<file path="src/rtl/multiplexor_display_if.sv">
// multiplexor_display_if: decoder-side inputs and display-pin outputs of the scan driver.
interface multiplexor_display_if;
    logic       en;
    logic [7:0] catodo1;
    logic [7:0] catodo2;
    logic [7:0] catodo3;
    logic [7:0] catodo4;
    logic [3:0] anodo;
    logic [7:0] catodo;
    logic [1:0] digito;
    logic       frame_tick;
    modport master (output en, catodo1, catodo2, catodo3, catodo4, input anodo, catodo, digito, frame_tick);
    modport slave (input en, catodo1, catodo2, catodo3, catodo4, output anodo, catodo, digito, frame_tick);
endinterface

</file>
<file path="src/rtl/multiplexor_display.sv">
// multiplexor_display: scans four active-low segment patterns onto a shared cathode bus,
// one anode at a time, blanking the first BLANK_CYC cycles of every slot.
module multiplexor_display #(
    parameter int DIV       = 50000,
    parameter int BLANK_CYC = 500,
    parameter int CW        = 16
) (
    input logic                  clk,
    input logic                  reset,
    multiplexor_display_if.slave io
);
    logic [CW-1:0] cnt_q, cnt_d;
    logic [1:0]    idx_q, idx_d, digito_q, digito_d;
    logic [7:0]    seg_q, seg_d, catodo_q, catodo_d, sel;
    logic [3:0]    anodo_q, anodo_d;
    logic          tick_q, tick_d, wrap, blank;

    // Outputs are computed from the current count so they land one cycle after it.
    always_comb begin
        sel      = idx_q == 2'd0 ? io.catodo1 : idx_q == 2'd1 ? io.catodo2 :
                   idx_q == 2'd2 ? io.catodo3 : io.catodo4;
        wrap     = cnt_q == CW'(DIV - 1);
        blank    = (BLANK_CYC != 0) && (cnt_q < CW'(BLANK_CYC));
        cnt_d    = io.en ? (wrap ? '0 : cnt_q + 1'b1) : '0;
        idx_d    = io.en ? idx_q + 2'(wrap) : 2'd0;
        seg_d    = (io.en && cnt_q == CW'(BLANK_CYC)) ? sel : seg_q;
        anodo_d  = (io.en && !blank) ? ~(4'b0001 << idx_q) : 4'hF;
        catodo_d = (io.en && !blank) ? seg_d : 8'hFF;
        digito_d = io.en ? idx_q : 2'd0;
        tick_d   = io.en && wrap && idx_q == 2'd3;
    end

    always_ff @(posedge clk or posedge reset) begin
        if (reset) begin
            cnt_q    <= '0;
            idx_q    <= 2'd0;
            seg_q    <= 8'hFF;
            anodo_q  <= 4'hF;
            catodo_q <= 8'hFF;
            digito_q <= 2'd0;
            tick_q   <= 1'b0;
        end else begin
            cnt_q    <= cnt_d;
            idx_q    <= idx_d;
            seg_q    <= seg_d;
            anodo_q  <= anodo_d;
            catodo_q <= catodo_d;
            digito_q <= digito_d;
            tick_q   <= tick_d;
        end
    end

    assign io.anodo      = anodo_q;
    assign io.catodo     = catodo_q;
    assign io.digito     = digito_q;
    assign io.frame_tick = tick_q;
endmodule

</file>
<file path="src/flat_wrapper.sv">
// flat-port wrapper written by rule: the top's interface ports become plain ports
module multiplexor_display_flat 
#(
    parameter int DIV       = 50000,
    parameter int BLANK_CYC = 500,
    parameter int CW        = 16
)
  (clk, reset, io_en, io_catodo1, io_catodo2, io_catodo3, io_catodo4, io_anodo, io_catodo, io_digito, io_frame_tick);
  multiplexor_display_if io_i ();
  input logic clk;
  input logic reset;
  input wire logic [$bits(io_i.en)-1:0] io_en;
  input wire logic [$bits(io_i.catodo1)-1:0] io_catodo1;
  input wire logic [$bits(io_i.catodo2)-1:0] io_catodo2;
  input wire logic [$bits(io_i.catodo3)-1:0] io_catodo3;
  input wire logic [$bits(io_i.catodo4)-1:0] io_catodo4;
  output wire logic [$bits(io_i.anodo)-1:0] io_anodo;
  output wire logic [$bits(io_i.catodo)-1:0] io_catodo;
  output wire logic [$bits(io_i.digito)-1:0] io_digito;
  output wire logic [$bits(io_i.frame_tick)-1:0] io_frame_tick;
  assign io_i.en = io_en;
  assign io_i.catodo1 = io_catodo1;
  assign io_i.catodo2 = io_catodo2;
  assign io_i.catodo3 = io_catodo3;
  assign io_i.catodo4 = io_catodo4;
  assign io_anodo = io_i.anodo;
  assign io_catodo = io_i.catodo;
  assign io_digito = io_i.digito;
  assign io_frame_tick = io_i.frame_tick;
  multiplexor_display #(.DIV(DIV), .BLANK_CYC(BLANK_CYC), .CW(CW)) u_core (.clk(clk), .reset(reset), .io(io_i));
endmodule
</file>
<file path="config.mk">
export PLATFORM = ihp-sg13g2
export DESIGN_NAME = multiplexor_display_flat
export DESIGN_NICKNAME = d
export VERILOG_FILES = /design/src/rtl/multiplexor_display_if.sv /design/src/rtl/multiplexor_display.sv /design/src/flat_wrapper.sv
export SDC_FILE = /design/constraint.sdc
export NUM_CORES = 1
export LEC_CHECK = 0
export ABC_AREA = 1
export BUFFER_PORTS_ARGS = -buffer_cell sg13g2_buf_2
export CAP_MARGIN = 20
export CORE_MARGIN = 25
export CORE_UTILIZATION = 51
export CTS_CLUSTER_DIAMETER = 120
export DETAILED_ROUTE_END_ITERATION = 10
export PLACE_DENSITY = 0.77
export SYNTH_ARGS = -nofsm -noshare
export SYNTH_HDL_FRONTEND = slang
export SYNTH_SLANG_ARGS = --single-unit
</file>
<file path="constraint.sdc">
create_clock -name clk -period 2.2 [get_ports clk]
set_input_delay 0.55 -clock clk [delete_from_list [all_inputs] [get_ports clk]]
set_output_delay 0.55 -clock clk [all_outputs]
set_load 0.05 [all_outputs]
</file>
==> flow_metrics.env, run 1 <==
export IMPL_status="completed"
export IMPL_arrival_ps=1540
export IMPL_metal3_length_microns=2586
export IMPL_drt_vias_per_instance=5.165
export IMPL_synth_cell_types=22
export IMPL_fin_cells=334
export IMPL_worstRegToRegCells=7
export IMPL_grt_pass1_vias=1732
export IMPL_grt_setup_unrepaired="false"
export IMPL_finalSetupViolCount=0
export IMPL_wl_metal2_microns=4095
export IMPL_drive_above_1_share_pct=20.06
export IMPL_core_region_area_sq_um=7025
export IMPL_overflow=0
export IMPL_fillCellCount=396
export IMPL_yosysTopAreaCell="dfrbpq_1"
export IMPL_area_delta_synth_final_pct=18.31
export IMPL_finalCritPeriodShare_pct=64.98
export IMPL_root_buffer="buf_4"
export IMPL_synth_area_per_cell_sq_um=14.26
export IMPL_ys_top_cells_by_area="dfrbpq_1 54%, nor2_1 9.4%, inv_1 8.1%"
export IMPL_synth_most_common_cell="inv_1"
export IMPL_tap_cells=0
export IMPL_synth_top_area_share_pct=54.19
export IMPL_wl_per_cell_microns=20.63
export IMPL_place_ws_ps=548.0
export IMPL_gp_congestion=0.4884
export IMPL_period_minus_slack_ps=1430
export IMPL_htree_levels=3
export IMPL_whs_path_depth=1
export IMPL_endpoint_kind="flop"
export IMPL_syn_inst=260
export IMPL_max_cap_viol_count=0
export IMPL_start_util_pct=52.76
export IMPL_crit_fanout=5
export IMPL_cts_buffer_depth=2
export IMPL_cts_clk_slew_worst_paths_ps=40
export IMPL_wirelength_microns=6890
export IMPL_grt_pass1_wl_microns=10920
export IMPL_syn_nets=295
export IMPL_hold_path_end="u_core.cnt_q[0]"
export IMPL_maxSlewHeadroom_pct=89.66
export IMPL_worstMarginPinSlew_ps=259.3
export IMPL_multiInputGateArea_sq_um=1341
export IMPL_postRouteAntennaNets=0
export IMPL_highest_layer="Metal4"
export IMPL_dp_hpwl_microns=5701
export IMPL_yosysWarningCount=1
export IMPL_ctsResizeCount=0
export IMPL_timing_final_max_slew_violations=0
export IMPL_max_vdd_ir_drop_mv=3.083
export IMPL_hold_viol_final=0
export IMPL_r2r_setup_slack_ps=770
export IMPL_route_metal4_wl_microns=208
export IMPL_dr_pass1_iters=4
export IMPL_cts_tree="built"
export IMPL_fin_tns_setup_ps=0
export IMPL_ctsHoldBuffers=0
export IMPL_startpoint_type="flop"
export IMPL_required_ps=2310
export IMPL_dieHeight_microns=135.3
export IMPL_dp_cells=318
export IMPL_io_pins=50
export IMPL_drv_fanout=0
export IMPL_timing_fmax_ghz=0.6995
export IMPL_r2r_start="u_core.cnt_q[6]"
export IMPL_synth_common_cells="55 x inv_1, 48 x nor2_1, 41 x dfrbpq_1"
export IMPL_numPortBuffers=49
export IMPL_grt_antenna_before_repair=0
export IMPL_grt_max_degree=9
export IMPL_die_x_microns=135.3
export IMPL_seq_area_sq_um=2009
export IMPL_synth_seq_area_share_pct=54.19
export IMPL_clkLatencyLatePin_ps=230
export IMPL_synth_area_sq_um=3707
export IMPL_p_leak_nw=179.0
export IMPL_clock_sinks=41
export IMPL_cts_buffers=9
export IMPL_ys_ff_latch=41
export IMPL_crit_type="flop to flop"
export IMPL_grt_usage_pct=5.494
export IMPL_num_rows=22
export IMPL_hp_start="u_core.cnt_q[0]"
export IMPL_fp_dieArea_sq_um=18290
export IMPL_dr_first_iter_drc_count=85
export IMPL_powerDensity_nw_per_um2=316.4
export IMPL_cts_setup_buffers=0
export IMPL_r2r_end="u_core.cnt_q[15]"
export IMPL_finalClockSkew_ps=5.368
export IMPL_drc=0
export IMPL_final_nets=364
export IMPL_min_path_type="flop to flop"
export IMPL_n_antenna_cell=0
export IMPL_synthFlopType="dfrbpq_1"
export IMPL_layout_setup_ws_ps=770.4
export IMPL_dr_total_vias=1725
==> cell type report <==
cell class / instances / share of cell area [%]
inverter: 57 / 7.158
multi-input combinational: 156 / 30.58
sequential: 41 / 45.80
clock buffer: 9 / 2.979
timing repair buffer: 64 / 12.62
clock inverter: 7 / 0.8688
==> worst max-delay path, cell delays in order, from the launching register on <==
cell	delay (ps)
dfrbpq_1	230
nand2_1	80
nor3_2	190
nand4_1	280
nor3_2	240
nand3_1	160
nand2b_2	50
nor2b_2	90
==> power by group <==
part | internal [mW] | total (mW) | switching [mW]
registers | 1.01 | 1.01 | 0.00215
logic | 0.0243 | 0.0497 | 0.0254
clock network | 0.160 | 0.327 | 0.167
==> cell usage in the layout, fill, tap and decap left out, types with 15 or more instances in the layout <==
master / instances
a21oi_1: 19
buf_1: 15
buf_2: 49
dfrbpq_1: 41
inv_1: 62
nand2_1: 23
nor2_1: 48
nor3_1: 15
o21ai_1: 18
==> cells by family (layout without fill, tap and decap cells) <==
group                     count (synthesis)  in the layout  synth area share [%]
xor gates and xnor gates                  1              1                0.3916
AOI/OAI and AO/OA                        38             38                 9.398
DFF                                      41             41                 54.19
and+or+nand+nor                         117            117                 26.38
buffers and inverters                    63            137                 9.643
==> metal layers <==
metal	GRT usage (%)	up-vias
Metal4	0	0
Metal2	15.53	710
Metal1	-	977
Metal5	0	-
Metal3	7.423	38
==> state kept, by name, summed over array words and instances (netlist names) <==
name                  count
u_core.io.catodo          8
u_core.seg_q              8
u_core.io.frame_tick      1
u_core.io.digito          2
u_core.io.anodo           4
u_core.idx_q              2
u_core.cnt_q             16
==> stage by stage <==
step           hold WS (ps)  power (mW)  utilization, %  cell area, sq um
6_report              306.5       1.388           62.42              4385
5_1_grt               318.0       1.432           62.42              4385
4_1_cts               308.2       1.395           62.42              4385
3_5_place_dp          295.9       1.074           60.02              4217
3_3_place_gp          295.3       1.073           60.02              4217
2_1_floorplan         266.0       1.046               -              3707
==> worst max-delay path by stage <==
| stage | cells past startpoint | from | endpoint | slack (ps) |
|---|---|---|---|---|
| after CTS | 11 | u_core.cnt_q[13] | u_core.io.catodo[5] | 780 |
| after global placement | 11 | io_en | u_core.io.catodo[3] | 650 |
| after detailed placement | 11 | io_en | u_core.io.catodo[5] | 550 |
| after floorplan | 1 | reset | u_core.cnt_q[0] | 730 |
| after global routing | 7 | u_core.cnt_q[6] | u_core.cnt_q[15] | 610 |
| final | 7 | u_core.cnt_q[6] | u_core.cnt_q[15] | 770 |
(Power assumes the default switching activity.)
==> run 2, diff against run 1 <==
Clock period 2.2 ns to 1.4 ns, I/O delays scaled along.
==> run 2 against run 1 <==
Net effect:
- via count is 2.5% higher
- worst setup slack worse by 650 ps
- sequential power is 57% higher
- non-clock buffer count is 5 higher
- first-iteration DRC count is 13% lower
- critical endpoint unchanged
- largest cell class unchanged
==> flow_metrics.env, run 2 (synthesis results as in run 1) <==
export IMPL_status="completed"
export IMPL_n_antenna_cell=0
export IMPL_powerDensity_nw_per_um2=491.4
export IMPL_fin_tns_setup_ps=0
export IMPL_crit_fanout=5
export IMPL_ctsHoldBuffers=0
export IMPL_endpoint_kind="flop"
export IMPL_dieHeight_microns=135.3
export IMPL_timing_final_max_slew_violations=0
export IMPL_finalSetupViolCount=0
export IMPL_grt_antenna_before_repair=0
export IMPL_cts_buffers=9
export IMPL_numPortBuffers=49
export IMPL_drt_vias_per_instance=5.215
export IMPL_period_minus_slack_ps=1276
export IMPL_finalClockSkew_ps=5.665
export IMPL_cts_tree="built"
export IMPL_grt_pass1_vias=1750
export IMPL_wirelength_microns=6979
export IMPL_arrival_ps=1380
export IMPL_largest_reg_flops=16
export IMPL_start_util_pct=52.76
export IMPL_clkLatencyLatePin_ps=220
export IMPL_htree_levels=3
export IMPL_die_x_microns=135.3
export IMPL_dr_pass1_iters=4
export IMPL_drv_fanout=0
export IMPL_maxSlewHeadroom_pct=90.41
export IMPL_hold_viol_final=0
export IMPL_root_buffer="buf_4"
export IMPL_startpoint_type="flop"
export IMPL_area_delta_synth_final_pct=19.97
export IMPL_tap_cells=0
export IMPL_fillCellCount=378
export IMPL_max_cap_viol_count=0
export IMPL_worstMarginPinSlew_ps=240.4
export IMPL_crit_type="flop to flop"
export IMPL_wl_per_cell_microns=20.59
export IMPL_drive_above_1_share_pct=21.24
export IMPL_dr_first_iter_drc_count=74
export IMPL_max_vdd_ir_drop_mv=3.383
export IMPL_seq_area_sq_um=2009
export IMPL_min_path_type="flop to flop"
export IMPL_drc=0
export IMPL_cts_buffer_depth=2
export IMPL_timing_fmax_ghz=0.7839
export IMPL_final_nets=369
export IMPL_grt_setup_unrepaired="false"
export IMPL_grt_pass1_wl_microns=10840
export IMPL_clock_sinks=41
export IMPL_timing_hold_ws_ps=317.2
export IMPL_dr_total_vias=1768
export IMPL_fp_dieArea_sq_um=18290
export IMPL_io_pins=50
export IMPL_final_cell_mix="62 x inv_1, 52 x buf_2, 48 x nor2_1"
export IMPL_grt_max_degree=9
export IMPL_overflow=0
export IMPL_finalCritPeriodShare_pct=91.12
export IMPL_grt_usage_pct=5.371
export IMPL_multiInputGateArea_sq_um=1344
export IMPL_required_ps=1510
export IMPL_top_register="u_core.cnt_q"
export IMPL_num_rows=22
export IMPL_cts_clk_slew_worst_paths_ps=50
export IMPL_gp_congestion=0.4881
export IMPL_core_region_area_sq_um=7025
export IMPL_postRouteAntennaNets=0
export IMPL_layout_commonest_cell="inv_1"
export IMPL_p_leak_nw=178.0
export IMPL_dp_hpwl_microns=5655
-- run 2: changes by cell type in the layout (fill, tap and decap cells not counted) --
cell,before,now
nor2b_2,1,2
buf_8,0,1
nor2b_1,3,2
buf_1,15,16
buf_2,49,52
-- run 2: critical path, stage by stage (launching register included) --
cell,delay (ps)
dfrbpq_1,200
inv_1,90
nor3_2,180
nand4_1,240
nor3_2,180
nand3_1,150
nand2b_2,50
nor2b_2,90
-- run 2: final timing paths --
kind / start / to / slack, ps / cells past startpoint
worst max-delay path: u_core.cnt_q[4] / u_core.cnt_q[15] / 120 / 7
worst min-delay path: u_core.cnt_q[10] / u_core.cnt_q[10] / 320 / 2
worst max register to register: u_core.cnt_q[4] / u_core.cnt_q[15] / 120 / 7
worst min register to register: u_core.cnt_q[10] / u_core.cnt_q[10] / 320 / 2
max in group asynchronous: reset / u_core.cnt_q[0] / 620 / 4
min in group asynchronous: reset / u_core.cnt_q[8] / 480 / 2
-- run 2: final cells by class --
| cell class | instances | area share (%) |
|---|---|---|
| repair buffers | 69 | 13.75 |
| multi-input cells | 156 | 30.23 |
| clock inverters | 7 | 0.8568 |
| clock buffers | 9 | 2.938 |
| inverters | 57 | 7.058 |
| flip-flops and latches | 41 | 45.17 |
-- run 2: timing repair --
action / 4_1_cts / 5_1_grt
setup endpoints to repair: 0 / 3
setup buffers: 0 / 1
gates resized for setup: 0 / 1
-- run 2: where the power goes --
| part | internal [mW] | total [mW] | switching (mW) |
|---|---|---|---|
| clock | 0.251 | 0.511 | 0.260 |
| combinational | 0.0419 | 0.0854 | 0.0435 |
| sequential | 1.59 | 1.59 | 0.00371 |
| total | 1.88 | 2.19 | 0.307 |
-- run 2: through the flow --
| step | util (%) | total power, mW | std cells | worst slack (ps) | instance area, sq um |
|---|---|---|---|---|---|
| after floorplan | - | 1.644 | 260 | 127.8 | 3707 |
| after global placement | 60.74 | 1.692 | 322 | 116.2 | 4267 |
| after detailed placement | 60.74 | 1.694 | 322 | 80.57 | 4267 |
| after CTS | 63.15 | 2.202 | 338 | 111.5 | 4436 |
| after global routing | 63.30 | 2.255 | 339 | 20.66 | 4447 |
| final | 63.30 | 2.185 | 339 | 124.4 | 4447 |
-- run 2: per-layer routing --
| layer | vias up | wire [microns] | track usage [%] |
|---|---|---|---|
| Metal4 | 0 | 101 | 0 |
| Metal5 | - | 0 | 0 |
| Metal2 | 764 | 4215 | 14.60 |
| Metal1 | 988 | - | - |
| Metal3 | 16 | 2661 | 7.700 |
==> run 3, diff against run 2 <==
Settings changed: ABC_AREA 1 to not set.
==> run 3 against run 2 <==
Net effect:
- clock skew fell by 2.6 ps
- final area fell by 1.4%
- core utilization is 0.88 points lower
- critical endpoint is now u_core.io.catodo[3]
- largest power group unchanged
- synthesized cell count down 24%
- critical path type unchanged
==> flow_metrics.env, run 3 <==
export IMPL_status="completed"
export IMPL_swShare_pct=13.87
export IMPL_drt_vias_per_instance=5.907
export IMPL_fillCellCount=356
export IMPL_die_x_microns=135.3
export IMPL_ys_top_cells_by_area="dfrbpq_1 54%, mux4_1 8.2%, nor2_1 3.9%"
export IMPL_top_register="u_core.cnt_q"
export IMPL_switchingPower_mw=0.3039
export IMPL_max_vdd_ir_drop_mv=3.184
export IMPL_gp_congestion=0.5785
export IMPL_core_region_area_sq_um=7025
export IMPL_grt_pass1_wl_microns=10620
export IMPL_io_pins=50
export IMPL_ys_ff_latch=41
export IMPL_pwr_share_clk_pct=23.3
export IMPL_clock_sinks=41
export IMPL_crit_type="flop to flop"
export IMPL_fin_cells=268
export IMPL_crit_fanout=8
export IMPL_cts_buffer_depth=2
export IMPL_fp_dieArea_sq_um=18310
export IMPL_arrival_ps=1330
export IMPL_synth_most_common_cell="dfrbpq_1"
export IMPL_endpoint_kind="flop"
export IMPL_start_util_pct=52.84
export IMPL_cts_clk_slew_worst_paths_ps=40
export IMPL_dp_hpwl_microns=5611
export IMPL_highest_layer="Metal4"
export IMPL_grt_pass1_vias=1659
export IMPL_power_frac_comb_pct=3.9
export IMPL_wl_metal2_microns=3922
export IMPL_numPortBuffers=49
export IMPL_cts_buffers=9
export IMPL_clkLatencyLatePin_ps=220
export IMPL_drc=0
export IMPL_dieHeight_microns=135.3
export IMPL_synth_area_per_cell_sq_um=18.84
export IMPL_seq_area_sq_um=2009
export IMPL_wirelength_microns=6985
export IMPL_timing_final_max_slew_violations=0
export IMPL_yosysTopAreaCell="dfrbpq_1"
export IMPL_cts_setup_buffers=0
export IMPL_fin_tns_setup_ps=0
export IMPL_place_ws_ps=149.9
export IMPL_syn_inst=197
export IMPL_metal3_length_microns=3006
export IMPL_grt_setup_unrepaired="false"
export IMPL_synth_cell_types=26
export IMPL_dr_first_iter_drc_count=62
export IMPL_layout_setup_ws_ps=171.1
export IMPL_synth_top_area_share_pct=54.11
export IMPL_htree_levels=3
export IMPL_startpoint_type="flop"
export IMPL_grt_max_degree=9
export IMPL_area_delta_synth_final_pct=18.13
export IMPL_grt_antenna_before_repair=0
export IMPL_drv_fanout=0
export IMPL_min_path_type="flop to flop"
export IMPL_dp_cells=252
export IMPL_finalSetupViolCount=0
export IMPL_power_mw=2.191
export IMPL_grt_usage_pct=5.320
export IMPL_ctsHoldBuffers=0
export IMPL_drive_above_1_share_pct=24.25
export IMPL_overflow=0
export IMPL_post_route_util_pct=62.42
export IMPL_postRouteAntennaNets=0
export IMPL_final_nets=298
export IMPL_wl_per_cell_microns=26.06
export IMPL_required_ps=1500
export IMPL_finalClockSkew_ps=3.067
export IMPL_finalCritPeriodShare_pct=87.78
export IMPL_cts_tree="built"
export IMPL_timing_fmax_ghz=0.8138
export IMPL_multiInputGateArea_sq_um=1506
export IMPL_max_cap_viol_count=0
export IMPL_dr_pass1_iters=4
export IMPL_layout_commonest_cell="buf_2"
export IMPL_ctsResizeCount=0
export IMPL_startpoint="u_core.cnt_q[4]"
export IMPL_r2r_start="u_core.cnt_q[4]"
export IMPL_synthFlopType="dfrbpq_1"
export IMPL_syn_nets=232
export IMPL_largest_reg_flops=16
export IMPL_n_antenna_cell=0
export IMPL_num_rows=22
export IMPL_synth_area_sq_um=3712
export IMPL_period_minus_slack_ps=1229
export IMPL_dr_total_vias=1583
export IMPL_root_buffer="buf_4"
export IMPL_tap_cells=0
export IMPL_worstMarginPinSlew_ps=286.3
export IMPL_final_cell_mix="52 x buf_2, 41 x dfrbpq_1, 26 x inv_1"
export IMPL_yosysWarningCount=1
export IMPL_synth_common_cells="41 x dfrbpq_1, 20 x nor2_1, 19 x inv_1"
export IMPL_powerDensity_nw_per_um2=499.5
export IMPL_p_leak_nw=188.7
export IMPL_seqPwrFrac_pct=72.8
export IMPL_synth_seq_area_share_pct=54.11
export IMPL_intPower_mw=1.886
export IMPL_route_metal4_wl_microns=57
export IMPL_hold_viol_final=0
export IMPL_maxSlewHeadroom_pct=88.58
export IMPL_hp_start="u_core.seg_q[2]"
==> run 3: cell count changes in the layout (fill, tap and decap cells not counted), sizes merged, moves of 6 or more <==
cell    delta
nor3      -11
nand2b    -10
nand2      -8
xnor2      +6
nor2      -29
inv       -38
mux4       +8
nand3b     +8
a21oi      -8
==> run 3: worst max-delay path: stages (launching register included) <==
cell and delay (ps):
dfrbpq_1 260, and4_2 250, nand4_1 120, buf_1 200
o21ai_1 180, a21oi_1 100
==> run 3: layout make-up <==
class | count | share of cell area, %
inverter | 19 | 2.358
clock inverter | 7 | 0.8688
sequential | 41 | 45.80
multi-input combinational | 127 | 34.34
timing repair buffer | 65 | 13.65
clock buffer | 9 | 2.979
==> run 3: cell families after synthesis <==
family,synth area share (%)
AND/OR/NAND/NOR,20.82
buffers and inverters,5.327
AO/OA/AOI/OAI,5.865
multiplexers,9.189
XOR/XNOR,4.692
flip-flops,54.11
==> run 3: final timing paths <==
| path | to | slack, ps | cells past startpoint |
|---|---|---|---|
| setup / recovery | u_core.io.catodo[3] | 170 | 5 |
| hold reg to reg | u_core.seg_q[2] | 310 | 2 |
| hold / removal | u_core.seg_q[2] | 310 | 2 |
| min in group asynchronous | u_core.seg_q[1] | 440 | 2 |
| max in group asynchronous | u_core.io.digito[0] | 580 | 4 |
| setup reg to reg | u_core.io.catodo[3] | 170 | 5 |
==> run 3: metal layers <==
metal	vias up	global-route usage, %
Metal5	-	0
Metal4	0	0
Metal3	17	8.154
Metal2	707	13.78
Metal1	859	-
==> run 3: power by group through the flow <==
stage          combinational (mW)  sequential [mW]  clock [mW]
5_1_grt                    0.0937             1.59       0.565
3_3_place_gp               0.0829             1.61           0
6_report                   0.0865             1.59       0.509
3_5_place_dp               0.0864             1.61           0
4_1_cts                    0.0871             1.59       0.522
2_1_floorplan              0.0382             1.61           0
==> run 3: stage by stage <==
| step | instance area [sq um] | hold slack (ps) |
|---|---|---|
| floorplan | 3712 | 279.3 |
| global placement | 4217 | 292.6 |
| detailed placement | 4217 | 295.2 |
| CTS | 4385 | 308.8 |
| global route | 4385 | 316.8 |
| finish | 4385 | 309.0 |
